[src/rtl/imem_uart_loader_if.sv]
// rtl/imem_uart_loader_if.sv - instruction-memory write port driven by the UART image loader
interface imem_uart_loader_if #(
  parameter int ADDR_W = 11
) ();
  logic              w_we;
  logic [ADDR_W-1:0] w_addr;
  logic [31:0]       w_wdata;
  logic              w_done;
  logic              w_err;

  modport master (output w_we, output w_addr, output w_wdata, output w_done, output w_err);
  modport slave  (input  w_we, input  w_addr, input  w_wdata, input  w_done, input  w_err);
endinterface

[src/rtl/imem_uart_loader.sv]
// rtl/imem_uart_loader.sv - UART 8N1 receiver that assembles little-endian words and writes them to instruction memory
module imem_uart_loader #(
  parameter int CLKS_PER_BIT = 100,
  parameter int WORDS        = 512,
  parameter int ADDR_W       = 11
) (
  input  logic                w_clk,
  input  logic                w_rst,
  input  logic                w_rxd,
  imem_uart_loader_if.master  mem
);
  typedef enum logic [2:0] {IDLE, START, DATA, STOP, WAITHI} state_t;

  localparam int                CW        = $clog2(CLKS_PER_BIT + 1);
  localparam logic [CW-1:0]     HALF_M1   = CW'(CLKS_PER_BIT / 2 - 1);
  localparam logic [CW-1:0]     FULL_M1   = CW'(CLKS_PER_BIT - 1);
  localparam logic [ADDR_W-1:0] LAST_ADDR = ADDR_W'(WORDS - 1);

  logic              rx_meta, rx_sync;
  state_t            state_q, state_d;
  logic [CW-1:0]     cnt_q, cnt_d;
  logic [2:0]        bit_q, bit_d;
  logic [7:0]        shift_q, shift_d;
  logic              byte_ok, frame_bad;

  logic [1:0]        byte_cnt_q;
  logic [23:0]       word_q;
  logic              we_q;
  logic [ADDR_W-1:0] addr_q;
  logic [31:0]       wdata_q;
  logic              done_q, err_q;

  // Line idles high, so the synchronizer resets to 1 to avoid a false start bit.
  always_ff @(posedge w_clk or posedge w_rst) begin
    if (w_rst) begin
      rx_meta <= 1'b1;
      rx_sync <= 1'b1;
    end else begin
      rx_meta <= w_rxd;
      rx_sync <= rx_meta;
    end
  end

  always_ff @(posedge w_clk or posedge w_rst) begin
    if (w_rst) begin
      state_q <= IDLE;
      cnt_q   <= '0;
      bit_q   <= '0;
      shift_q <= '0;
    end else begin
      state_q <= state_d;
      cnt_q   <= cnt_d;
      bit_q   <= bit_d;
      shift_q <= shift_d;
    end
  end

  always_comb begin
    state_d   = state_q;
    cnt_d     = cnt_q + 1'b1;
    bit_d     = bit_q;
    shift_d   = shift_q;
    byte_ok   = 1'b0;
    frame_bad = 1'b0;
    case (state_q)
      IDLE: begin
        cnt_d = '0;
        if (!rx_sync) state_d = START;
      end
      START: begin
        if (cnt_q == HALF_M1) begin
          cnt_d   = '0;
          bit_d   = '0;
          state_d = rx_sync ? IDLE : DATA;
        end
      end
      DATA: begin
        if (cnt_q == FULL_M1) begin
          cnt_d          = '0;
          shift_d[bit_q] = rx_sync;
          bit_d          = bit_q + 1'b1;
          if (bit_q == 3'd7) state_d = STOP;
        end
      end
      STOP: begin
        if (cnt_q == FULL_M1) begin
          cnt_d = '0;
          if (rx_sync) begin
            byte_ok = 1'b1;
            state_d = IDLE;
          end else begin
            frame_bad = 1'b1;
            state_d   = WAITHI;
          end
        end
      end
      WAITHI: begin
        cnt_d = '0;
        if (rx_sync) state_d = IDLE;
      end
      default: state_d = IDLE;
    endcase
  end

  // The address advances (or completion latches) on the cycle after each write pulse.
  always_ff @(posedge w_clk or posedge w_rst) begin
    if (w_rst) begin
      byte_cnt_q <= '0;
      word_q     <= '0;
      we_q       <= 1'b0;
      addr_q     <= '0;
      wdata_q    <= '0;
      done_q     <= 1'b0;
      err_q      <= 1'b0;
    end else begin
      we_q <= 1'b0;
      if (frame_bad) err_q <= 1'b1;
      if (we_q) begin
        if (addr_q == LAST_ADDR) done_q <= 1'b1;
        else                     addr_q <= addr_q + 1'b1;
      end
      if (byte_ok && !done_q) begin
        byte_cnt_q <= byte_cnt_q + 1'b1;
        case (byte_cnt_q)
          2'd0: word_q[7:0]   <= shift_q;
          2'd1: word_q[15:8]  <= shift_q;
          2'd2: word_q[23:16] <= shift_q;
          default: begin
            we_q    <= 1'b1;
            wdata_q <= {shift_q, word_q};
          end
        endcase
      end
    end
  end

  assign mem.w_we    = we_q;
  assign mem.w_addr  = addr_q;
  assign mem.w_wdata = wdata_q;
  assign mem.w_done  = done_q;
  assign mem.w_err   = err_q;
endmodule

[src/flat_wrapper.sv]
// flat-port wrapper written by rule: the top's interface ports become plain ports
module imem_uart_loader_flat 
#(
  parameter int CLKS_PER_BIT = 100,
  parameter int WORDS        = 512,
  parameter int ADDR_W       = 11
)
  (w_clk, w_rst, w_rxd, mem_w_we, mem_w_addr, mem_w_wdata, mem_w_done, mem_w_err);
  imem_uart_loader_if #(.ADDR_W(ADDR_W)) mem_i ();
  input  logic w_clk;
  input  logic w_rst;
  input  logic w_rxd;
  output wire logic [$bits(mem_i.w_we)-1:0] mem_w_we;
  output wire logic [$bits(mem_i.w_addr)-1:0] mem_w_addr;
  output wire logic [$bits(mem_i.w_wdata)-1:0] mem_w_wdata;
  output wire logic [$bits(mem_i.w_done)-1:0] mem_w_done;
  output wire logic [$bits(mem_i.w_err)-1:0] mem_w_err;
  assign mem_w_we = mem_i.w_we;
  assign mem_w_addr = mem_i.w_addr;
  assign mem_w_wdata = mem_i.w_wdata;
  assign mem_w_done = mem_i.w_done;
  assign mem_w_err = mem_i.w_err;
  imem_uart_loader #(.CLKS_PER_BIT(CLKS_PER_BIT), .WORDS(WORDS), .ADDR_W(ADDR_W)) u_core (.w_clk(w_clk), .w_rst(w_rst), .w_rxd(w_rxd), .mem(mem_i));
endmodule
[config.mk]
export PLATFORM = ihp-sg13g2
export DESIGN_NAME = imem_uart_loader_flat
export DESIGN_NICKNAME = d
export VERILOG_FILES = /design/src/rtl/imem_uart_loader_if.sv /design/src/rtl/imem_uart_loader.sv /design/src/flat_wrapper.sv
export SDC_FILE = /design/constraint.sdc
export NUM_CORES = 1
export LEC_CHECK = 0
export ABC_CLOCK_PERIOD_IN_PS = 1900
export BUFFER_PORTS_ARGS = -buffer_cell sg13g2_buf_2
export CAP_MARGIN = 0
export CORE_ASPECT_RATIO = 1.2
export CORE_MARGIN = 20
export CORE_UTILIZATION = 45
export DETAILED_ROUTE_END_ITERATION = 12
export GPL_TIMING_DRIVEN = 0
export HOLD_SLACK_MARGIN = 0.03
export PLACE_DENSITY = 0.73
export SYNTH_ARGS = -nofsm -noshare
export SYNTH_HDL_FRONTEND = slang
export SYNTH_SLANG_ARGS = --single-unit
[constraint.sdc]
create_clock -name w_clk -period 1.9 [get_ports w_clk]
set_input_delay 0 -clock w_clk [delete_from_list [all_inputs] [get_ports w_clk]]
set_output_delay 0 -clock w_clk [all_outputs]
set_load 0.02 [all_outputs]
==> impl_metrics.py, run 1 <==
metrics = {
    "clock_tree": {
        "cts_made_buffers": 17,
        "cts-root-buf": "buf_4",
        "cts_tree": "built",
        "clkSlewWorstSetupHoldPaths_ns": 0.03,
        "cts_num_sinks": 95,
        "clk_latency_ns": 0.33,
        "cts_buffer_depth": 2,
        "htreeDepth": 4,
    },
    "floorplan": {
        "dieWidth_microns": 158,
        "ios": 49,
        "rows": 36,
        "dieArea_sq_um": 28500,
        "die_height_microns": 181,
        "tap_cells": 0,
        "start_util": 0.468,
        "core_sq_um": 15900,
    },
    "timing": {
        "rsz0062_at_grt": "no",
        "worst_pin_slew_ns": 0.431,
        "max_freq_mhz": 586,
        "finalClockSkew_ns": 0.00419,
        "post-route-period-util": 0.898,
        "hold_slack_ns": 0.136,
        "slew_viol_final": 0,
        "setup_viol": 0,
        "drv_fanout": 1,
        "layout_min_cycle_time_ns": 1.71,
        "finalHoldViolCount": 0,
        "relSlewSlack": 0.828,
        "tns_ns": 0,
    },
    "grt": {
        "busiest_layer": "Metal2",
        "grt_overflow": 0,
        "grt_usage": 0.0578,
        "grt_antenna_before_repair": 0,
        "grt_pass1_vias": 2808,
        "grt_pass1_wl_microns": 18600,
        "grt_util_metal4": 0,
        "grt_max_degree": 17,
        "use_metal2": 0.157,
        "grtUsagemetal3": 0.0815,
    },
    "worst_setup_path": {
        "cp_max_fo": 8,
        "r2r_slack_ns": 0.19,
        "crit_arrival_ns": 1.92,
        "start_kind": "flop",
        "crit_type": "flop to flop",
        "cp.required_ns": 2.11,
        "endpoint_kind": "flop",
    },
    "pwr": {
        "seqPwrFrac": 0.679,
        "p_comb_frac": 0.060,
        "p_sw_frac": 0.158,
        "clkPwrFrac": 0.261,
        "p_leak_nw": 523,
        "switchingPower_uw": 663,
        "ir_drop_mv": 5.81,
        "intPower_mw": 3.54,
        "powerDensity_nw_per_um2": 495,
    },
    "synthesis": {
        "yosys_register_bits": 95,
        "synth_top_cell_area_share": 0.624,
        "synth_fp_nets": 325,
        "synth_cell_types": 31,
        "netlist_area_sq_um": 7460,
        "yosysMostFrequentCell": "dfrbpq_1",
        "ys.flop_type": "dfrbpq_1",
        "syn_area_per_cell_sq_um": 23.2,
        "yosys-top-cells-area": "dfrbpq_1, mux2_1, nor2_1",
        "synth_seq_area_share": 0.624,
        "yosysWarningCount": 1,
        "synth_common_cells": "dfrbpq_1, mux2_1, nor2_1",
        "syn_inst": 322,
        "synth_top_area_cell": "dfrbpq_1",
    },
    "routing": {
        "postRouteAntennaNets": 0,
        "routed_wl_microns": 11600,
        "first_iter_violations": 149,
        "dr.pass1.iters": 4,
        "drc": 0,
        "avgRoutedWirePerCell_microns": 28.0,
        "num_vias": 2580,
        "viasPerCell": 6.23,
    },
    "finish": {
        "areaGrowthSynthToFinish_pct": 13.8,
        "instances_no_fill": 414,
        "n_antenna_cell": 0,
        "fillers": 828,
        "post-route-util": 0.532,
        "num-nets-final": 418,
        "drive_gt1_frac": 0.179,
    },
    "placement": {
        "post-dp-hpwl_microns": 8850,
        "io_buffers": 48,
        "gp_congestion": 0.479,
        "placed_cells": 393,
    },
    "worst_hold_path": {
        "hp-class": "primary input to flop",
    },
    "outcome": {
        "failed_checks": "fanout limit",
        "outcome": "complete, but fails checks",
    },
    "flow_run": {
        "drv_cap": 0,
    },
}
[what timing repair did]
action	4_1_cts	5_1_grt
resized for setup	0	0
endpoints found under the hold margin	1	0
setup endpoints to repair	0	24
hold buffers	1	0
setup buffers	0	2
[routing by layer]
layer / share of wire / wire length (microns)
Metal4: 0.036 / 415
Metal2: 0.57 / 6600
Metal3: 0.40 / 4580
Metal5: 0 / 0
[final timing paths]
kind / start / endpoint / cells after the start
max in group asynchronous: w_rst / u_core.mem.w_wdata[24] / 6
hold / removal: w_rxd / u_core.rx_meta / 3
setup / recovery: u_core.cnt_q[2] / u_core.mem.w_wdata[21] / 9
min in group asynchronous: w_rst / u_core.word_q[23] / 4
hold reg to reg: u_core.rx_meta / u_core.rx_sync / 0
setup reg to reg: u_core.cnt_q[2] / u_core.mem.w_wdata[21] / 9
[power groups by stage]
stage,sequential (mW),combinational [mW],clock [mW]
final,2.85,0.251,1.10
after global routing,2.86,0.283,1.19
after CTS,2.85,0.250,1.12
after detailed placement,2.88,0.247,0
after global placement,2.89,0.223,0
after floorplan,2.87,0.192,0
[registers in the layout, summed over array words and instances (netlist names)]
name	count
u_core.mem.w_addr	11
u_core.mem.w_done	1
u_core.rx_sync	1
u_core.mem.w_we	1
u_core.mem.w_err	1
u_core.bit_q	3
u_core.rx_meta	1
u_core.shift_q	8
u_core.mem.w_wdata	32
u_core.state_q	3
u_core.cnt_q	7
u_core.word_q	24
u_core.byte_cnt_q	2
[critical path, cell delays in order, from the launching register on]
cell,delay (ns)
dfrbpq_1,0.22
nand2b_1,0.16
or4_1,0.24
buf_4,0.10
nor3_2,0.14
nand3_1,0.12
buf_4,0.14
buf_16,0.09
buf_1,0.20
mux2_1,0.19
[placed cells by master, fill, tap and decap left out, drive strengths merged, types with 5 or more instances in the layout]
master	instances
nor2	26
nor3	12
dfrbpq	95
xnor2	8
nand3	9
and2	5
o21ai	10
mux2	66
a21oi	12
nand2b	5
inv	14
buf	100
nor2b	7
nand2	16
[cell families (layout without fill, tap and decap cells)]
kind of cell | Yosys count | in the layout | synth area share
flip-flops | 95 | 95 | 0.624
AO/OA/AOI/OAI | 27 | 27 | 0.0350
XOR/XNOR | 12 | 12 | 0.0234
buffers and inverters | 23 | 115 | 0.0370
multiplexers | 66 | 66 | 0.161
AND/OR/NAND/NOR | 99 | 99 | 0.120
[final cells by class]
type / instances / area (sq um) / area share
Sequential cell: 95 / 4650 / 0.548
Multi-Input combinational cell: 204 / 2530 / 0.298
Timing Repair Buffer: 74 / 633 / 0.0746
Clock buffer: 17 / 392 / 0.0462
Buffer: 10 / 205 / 0.0242
Inverter: 13 / 70.8 / 0.00834
Clock inverter: 1 / 5.44 / 0.000641
[per-stage QoR]
| stage | setup slack, ns | power (mW) | cell area [sq um] |
|---|---|---|---|
| final | 0.193 | 4.20 | 8490 |
| after global routing | 0.0352 | 4.33 | 8490 |
| after CTS | 0.0727 | 4.22 | 8470 |
| after detailed placement | 0.0995 | 3.13 | 8060 |
| after global placement | -0.558 | 3.11 | 7890 |
| after floorplan | 0.0539 | 3.06 | 7460 |
Power figures use the tool's default switching activity.
==> run 2: changes to the inputs <==
Settings changed: SETUP_SLACK_MARGIN from default to 0.4.
==> run 2 against run 1 <==
  * The flow still finishes with violations (fanout limit)
  * Sequential power hardly changed
  * Die area stayed put
  * Global-route usage hardly changed
  * Design area is 1.7% higher
  * Register-to-register slack better by 0.27 ns
  * Wire length is 1.0% higher
  * Clock skew hardly changed
  * Critical endpoint unchanged
  * Largest power group unchanged
==> impl_metrics.py, run 2 (synthesis results as in run 1) <==
metrics = {
    "clock_tree": {
        "clk_latency_ns": 0.34,
        "cts_buffer_depth": 2,
        "cts_num_sinks": 95,
        "cts_made_buffers": 17,
        "htreeDepth": 4,
        "cts_tree": "built",
        "cts-root-buf": "buf_4",
        "clkSlewWorstSetupHoldPaths_ns": 0.04,
    },
    "finish": {
        "largest_register_ff_count": 32,
        "drive_gt1_frac": 0.214,
        "num-nets-final": 425,
        "fillers": 847,
        "post-route-util": 0.541,
        "n_antenna_cell": 0,
        "register_area_sq_um": 4660,
        "final_cell_mix": "dfrbpq_1, mux2_1, buf_2",
        "final_common_cell": "dfrbpq_1",
        "areaGrowthSynthToFinish_pct": 15.7,
        "instances_no_fill": 421,
        "multi_input_area_sq_um": 2550,
    },
    "floorplan": {
        "rows": 36,
        "tap_cells": 0,
        "start_util": 0.468,
        "core_sq_um": 15900,
        "die_height_microns": 181,
        "dieArea_sq_um": 28500,
        "ios": 49,
        "dieWidth_microns": 158,
    },
    "worst_setup_path": {
        "endpoint_kind": "flop",
        "start_kind": "flop",
        "crit_arrival_ns": 1.66,
        "crit_type": "flop to flop",
        "cp.required_ns": 2.12,
        "reg2regPathDepth": 9,
        "cp_max_fo": 8,
    },
    "worst_hold_path": {
        "hold_depth": 3,
        "hp-class": "primary input to flop",
    },
    "grt": {
        "grt_pass1_wl_microns": 18400,
        "grt_max_degree": 17,
        "grt_usage": 0.0577,
        "grt_antenna_before_repair": 0,
        "grt_overflow": 0,
        "grt_pass1_vias": 2768,
    },
    "timing": {
        "finalClockSkew_ns": 0.00423,
        "post-route-period-util": 0.756,
        "finalHoldViolCount": 0,
        "setup_viol": 0,
        "worst_pin_slew_ns": 0.259,
        "relSlewSlack": 0.897,
        "hold_slack_ns": 0.128,
        "rsz0062_at_grt": "no",
        "max_freq_mhz": 696,
        "layout_min_cycle_time_ns": 1.44,
        "tns_ns": 0,
        "drv_fanout": 1,
        "slew_viol_final": 0,
    },
    "pwr": {
        "switchingPower_uw": 681,
        "seqPwrFrac": 0.675,
        "clkPwrFrac": 0.261,
        "ir_drop_mv": 4.38,
        "intPower_mw": 3.56,
        "p_sw_frac": 0.161,
        "total_power_mw": 4.24,
        "powerDensity_nw_per_um2": 491,
        "p_leak_nw": 508,
        "p_comb_frac": 0.064,
    },
    "routing": {
        "dr.pass1.iters": 4,
        "drc": 0,
        "routed_wl_microns": 11700,
        "first_iter_violations": 165,
        "postRouteAntennaNets": 0,
        "num_vias": 2645,
        "avgRoutedWirePerCell_microns": 27.8,
        "viasPerCell": 6.28,
    },
    "flow_run": {
        "drv_cap": 0,
    },
    "placement": {
        "io_buffers": 48,
        "gp_congestion": 0.479,
        "post-dp-hpwl_microns": 8790,
        "placed_cells": 393,
    },
    "outcome": {
        "failed_checks": "fanout limit",
        "outcome": "complete, but fails checks",
    },
}
-- run 2: changes by cell type in the layout (fill, tap and decap cells not counted), moves of 2 or more --
cell,before,now
buf_4,3,7
inv_2,0,2
nand2b_2,0,2
nand2b_1,5,3
dfrbpq_2,0,5
inv_1,14,12
dfrbpq_1,95,90
-- run 2: final timing paths --
kind	startpoint	end	slack, ns
max	u_core.cnt_q[2]	u_core.mem.w_wdata[21]	0.46
min	w_rxd	u_core.rx_meta	0.13
max reg2reg	u_core.cnt_q[2]	u_core.mem.w_wdata[21]	0.46
min reg2reg	u_core.rx_meta	u_core.rx_sync	0.19
max in group asynchronous	w_rst	u_core.mem.w_wdata[14]	0.79
min in group asynchronous	w_rst	u_core.word_q[21]	0.38
-- run 2: critical path: stages (launching register included) --
cell      delay [ns]
dfrbpq_2        0.20
nand2b_1        0.10
or4_1           0.21
buf_4           0.10
nor3_2          0.10
nand3_1         0.14
buf_8           0.13
buf_16          0.08
buf_4           0.11
mux2_1          0.14
-- run 2: area by class of cell --
| cell class | instances | share of cell area |
|---|---|---|
| buffer | 10 | 0.0248 |
| clock buffer | 17 | 0.0454 |
| clock inverter | 1 | 0.000631 |
| inverter | 13 | 0.00862 |
| multi-input combinational | 204 | 0.296 |
| sequential | 95 | 0.540 |
| timing repair buffer | 81 | 0.0845 |
-- run 2: stage by stage --
stage	cell area (sq um)	setup slack (ns)
floorplan	7460	0.570
global placement	7890	0.457
detailed placement	8060	0.126
CTS	8540	0.406
global route	8630	0.397
finish	8630	0.463
-- run 2: repair_timing --
item	CTS	global route
setup buffers	2	6
hold buffers	2	0
endpoints found under the hold margin	2	0
setup endpoints to repair	31	45
gates resized for setup	9	10
pin swaps	1	1
-- run 2: power groups by stage --
stage	logic, mW	registers [mW]	clock network, mW
CTS	0.256	2.85	1.13
global placement	0.223	2.88	0
finish	0.271	2.86	1.11
floorplan	0.192	2.87	0
global route	0.300	2.86	1.21
detailed placement	0.250	2.88	0
-- run 2: routing by layer --
metal   wire length [microns]  global-route usage  part of all wire
Metal2                   6700               0.153              0.57
Metal3                   4790              0.0843              0.41
Metal4                    230                   0             0.020
Metal5                      0                   0                 0
==> run 3: changes to the inputs <==
Settings changed: ABC_CLOCK_PERIOD_IN_PS 1900 to 1250.
Clock period 1.9 ns to 1.25 ns, I/O delays scaled along.
==> run 3 against run 2 <==
  * Register-to-register slack got worse by 0.57 ns
  * Clock power rose by 67%
  * Die area stayed put
  * Setup slack lost 0.57 ns
  * Critical endpoint is now u_core.mem.w_wdata[23]
  * The flow finishes with violations (fanout limit, setup timing)
  * Largest cell class unchanged
  * Sequential power is 51% higher
  * Hold slack got worse by 0.11 ns
==> impl_metrics.py, run 3 (synthesis results as in run 1) <==
metrics = {
    "worst_setup_path": {
        "path_cells": "nand2b_1, or4_1, buf_8, nor3_2, nand3_1, buf_8, buf_16, buf_16, mux2_1",
        "crit_type": "flop to flop",
        "slowest_delay_ns": 0.23,
        "cp_top_family": "simple AND/OR/NAND/NOR gates",
        "cp_max_fo": 8,
        "endpoint_kind": "flop",
        "critical_path_buf_inv_count": 4,
        "start_kind": "flop",
        "cp.required_ns": 1.47,
        "cp_slowest_cell": "or4_1",
        "crit_arrival_ns": 1.57,
    },
    "finish": {
        "final_common_cell": "buf_1",
        "fillers": 753,
        "largest_register_ff_count": 32,
        "drive_gt1_frac": 0.329,
        "final_cell_mix": "buf_1, dfrbpq_1, mux2_1",
        "multi_input_area_sq_um": 2690,
        "register_area_sq_um": 4690,
        "n_antenna_cell": 0,
        "stdcell_area_sq_um": 9640,
        "areaGrowthSynthToFinish_pct": 29.3,
        "num-nets-final": 488,
    },
    "pwr": {
        "total_power_mw": 6.68,
        "powerDensity_nw_per_um2": 694,
        "ir_drop_mv": 9.76,
        "p_leak_nw": 471,
    },
    "grt": {
        "grt_overflow": 0,
        "grt_pass1_vias": 2926,
        "grt_pass1_wl_microns": 20000,
        "grt_max_degree": 17,
        "grt_usage": 0.0620,
        "grt_antenna_before_repair": 0,
    },
    "floorplan": {
        "ios": 49,
        "rows": 36,
        "dieArea_sq_um": 28500,
        "start_util": 0.468,
        "dieWidth_microns": 158,
        "tap_cells": 0,
        "die_height_microns": 181,
        "core_sq_um": 15900,
    },
    "placement": {
        "dp_slack_ns": -0.497,
        "dpl_cell_area_sq_um": 8150,
        "gp_congestion": 0.481,
        "io_buffers": 48,
        "post-dp-hpwl_microns": 8940,
    },
    "outcome": {
        "outcome": "complete, but fails checks",
        "failed_checks": "fanout limit, setup timing",
    },
    "routing": {
        "first_iter_violations": 186,
        "num_vias": 2897,
        "postRouteAntennaNets": 0,
        "dr.pass1.iters": 4,
        "viasPerCell": 5.82,
        "routed_wl_microns": 13200,
        "drc": 0,
        "avgRoutedWirePerCell_microns": 26.6,
    },
    "timing": {
        "rsz0062_at_grt": "yes",
        "setup_viol": 63,
        "fin_ws_ns": -0.103,
        "hold_slack_ns": 0.0175,
        "max_freq_mhz": 739,
        "tns_ns": -4.67,
        "worst_pin_slew_ns": 0.244,
        "layout_min_cycle_time_ns": 1.35,
        "relSlewSlack": 0.903,
        "slew_viol_final": 0,
        "finalClockSkew_ns": 0.00573,
        "finalHoldViolCount": 0,
        "post-route-period-util": 1.08,
        "drv_fanout": 1,
    },
    "clock_tree": {
        "cts_num_sinks": 95,
        "htreeDepth": 4,
        "cts-root-buf": "buf_4",
        "clkSlewWorstSetupHoldPaths_ns": 0.04,
        "cts_tree": "built",
        "cts_buffer_depth": 2,
        "cts_made_buffers": 17,
        "clk_latency_ns": 0.33,
    },
    "worst_hold_path": {
        "hp-class": "primary input to asynchronous set/reset pin",
    },
    "flow_run": {
        "drv_cap": 0,
    },
}
-- run 3: changes by cell type in the layout (fill, tap and decap cells not counted), sizes merged --
cell	previous run	this run
buf	106	184
dlygate4sd3	2	1
-- run 3: path summary, 6_finish.rpt --
| check | startpoint | to | slack, ns | cells past startpoint |
|---|---|---|---|---|
| max | u_core.cnt_q[2] | u_core.mem.w_wdata[23] | -0.10 | 9 |
| max in group asynchronous | w_rst | u_core.mem.w_wdata[19] | 0.51 | 6 |
| max reg2reg | u_core.cnt_q[2] | u_core.mem.w_wdata[23] | -0.10 | 9 |
| min | w_rst | u_core.rx_sync | 0.02 | 3 |
| min in group w_clk | w_rxd | u_core.rx_meta | 0.13 | 3 |
| min reg2reg | u_core.rx_meta | u_core.rx_sync | 0.20 | 0 |
-- run 3: cell type report --
cell class | count | share of cell area
inverters | 13 | 0.00828
multi-input cells | 204 | 0.279
repair buffers | 144 | 0.148
flip-flops and latches | 95 | 0.487
plain buffers | 10 | 0.0269
clock inverters | 1 | 0.000565
clock buffers | 31 | 0.0512
-- run 3: worst min-delay path, delay by kind of cell --
family,cells,cell delay [ns]
buffers and inverters,3,0.22
-- run 3: power breakdown --
part	internal (mW)	total, mW	switching, mW
Sequential	4.27	4.33	0.0612
Combinational	0.220	0.509	0.289
Clock	1.09	1.85	0.754
Total	5.58	6.68	1.10
-- run 3: what timing repair did --
item,4_1_cts,5_1_grt
hold buffers,1,0
pin swaps,28,26
gates resized for setup,46,36
endpoints found under the hold margin,1,0
setup buffers,44,27
setup endpoints to repair,90,93
-- run 3: per-layer routing --
metal	wire length, microns	up-vias	track usage
Metal5	0	-	0
Metal4	388	0	0.00250
Metal3	5190	51	0.0913
Metal2	7640	1298	0.161
Metal1	-	1548	-
-- run 3: stage by stage --
stage / util / std cells
after floorplan: - / 322
after CTS: 0.582 / 471
after global routing: 0.605 / 498
after detailed placement: 0.511 / 394
after global placement: 0.500 / 370
final: 0.605 / 498
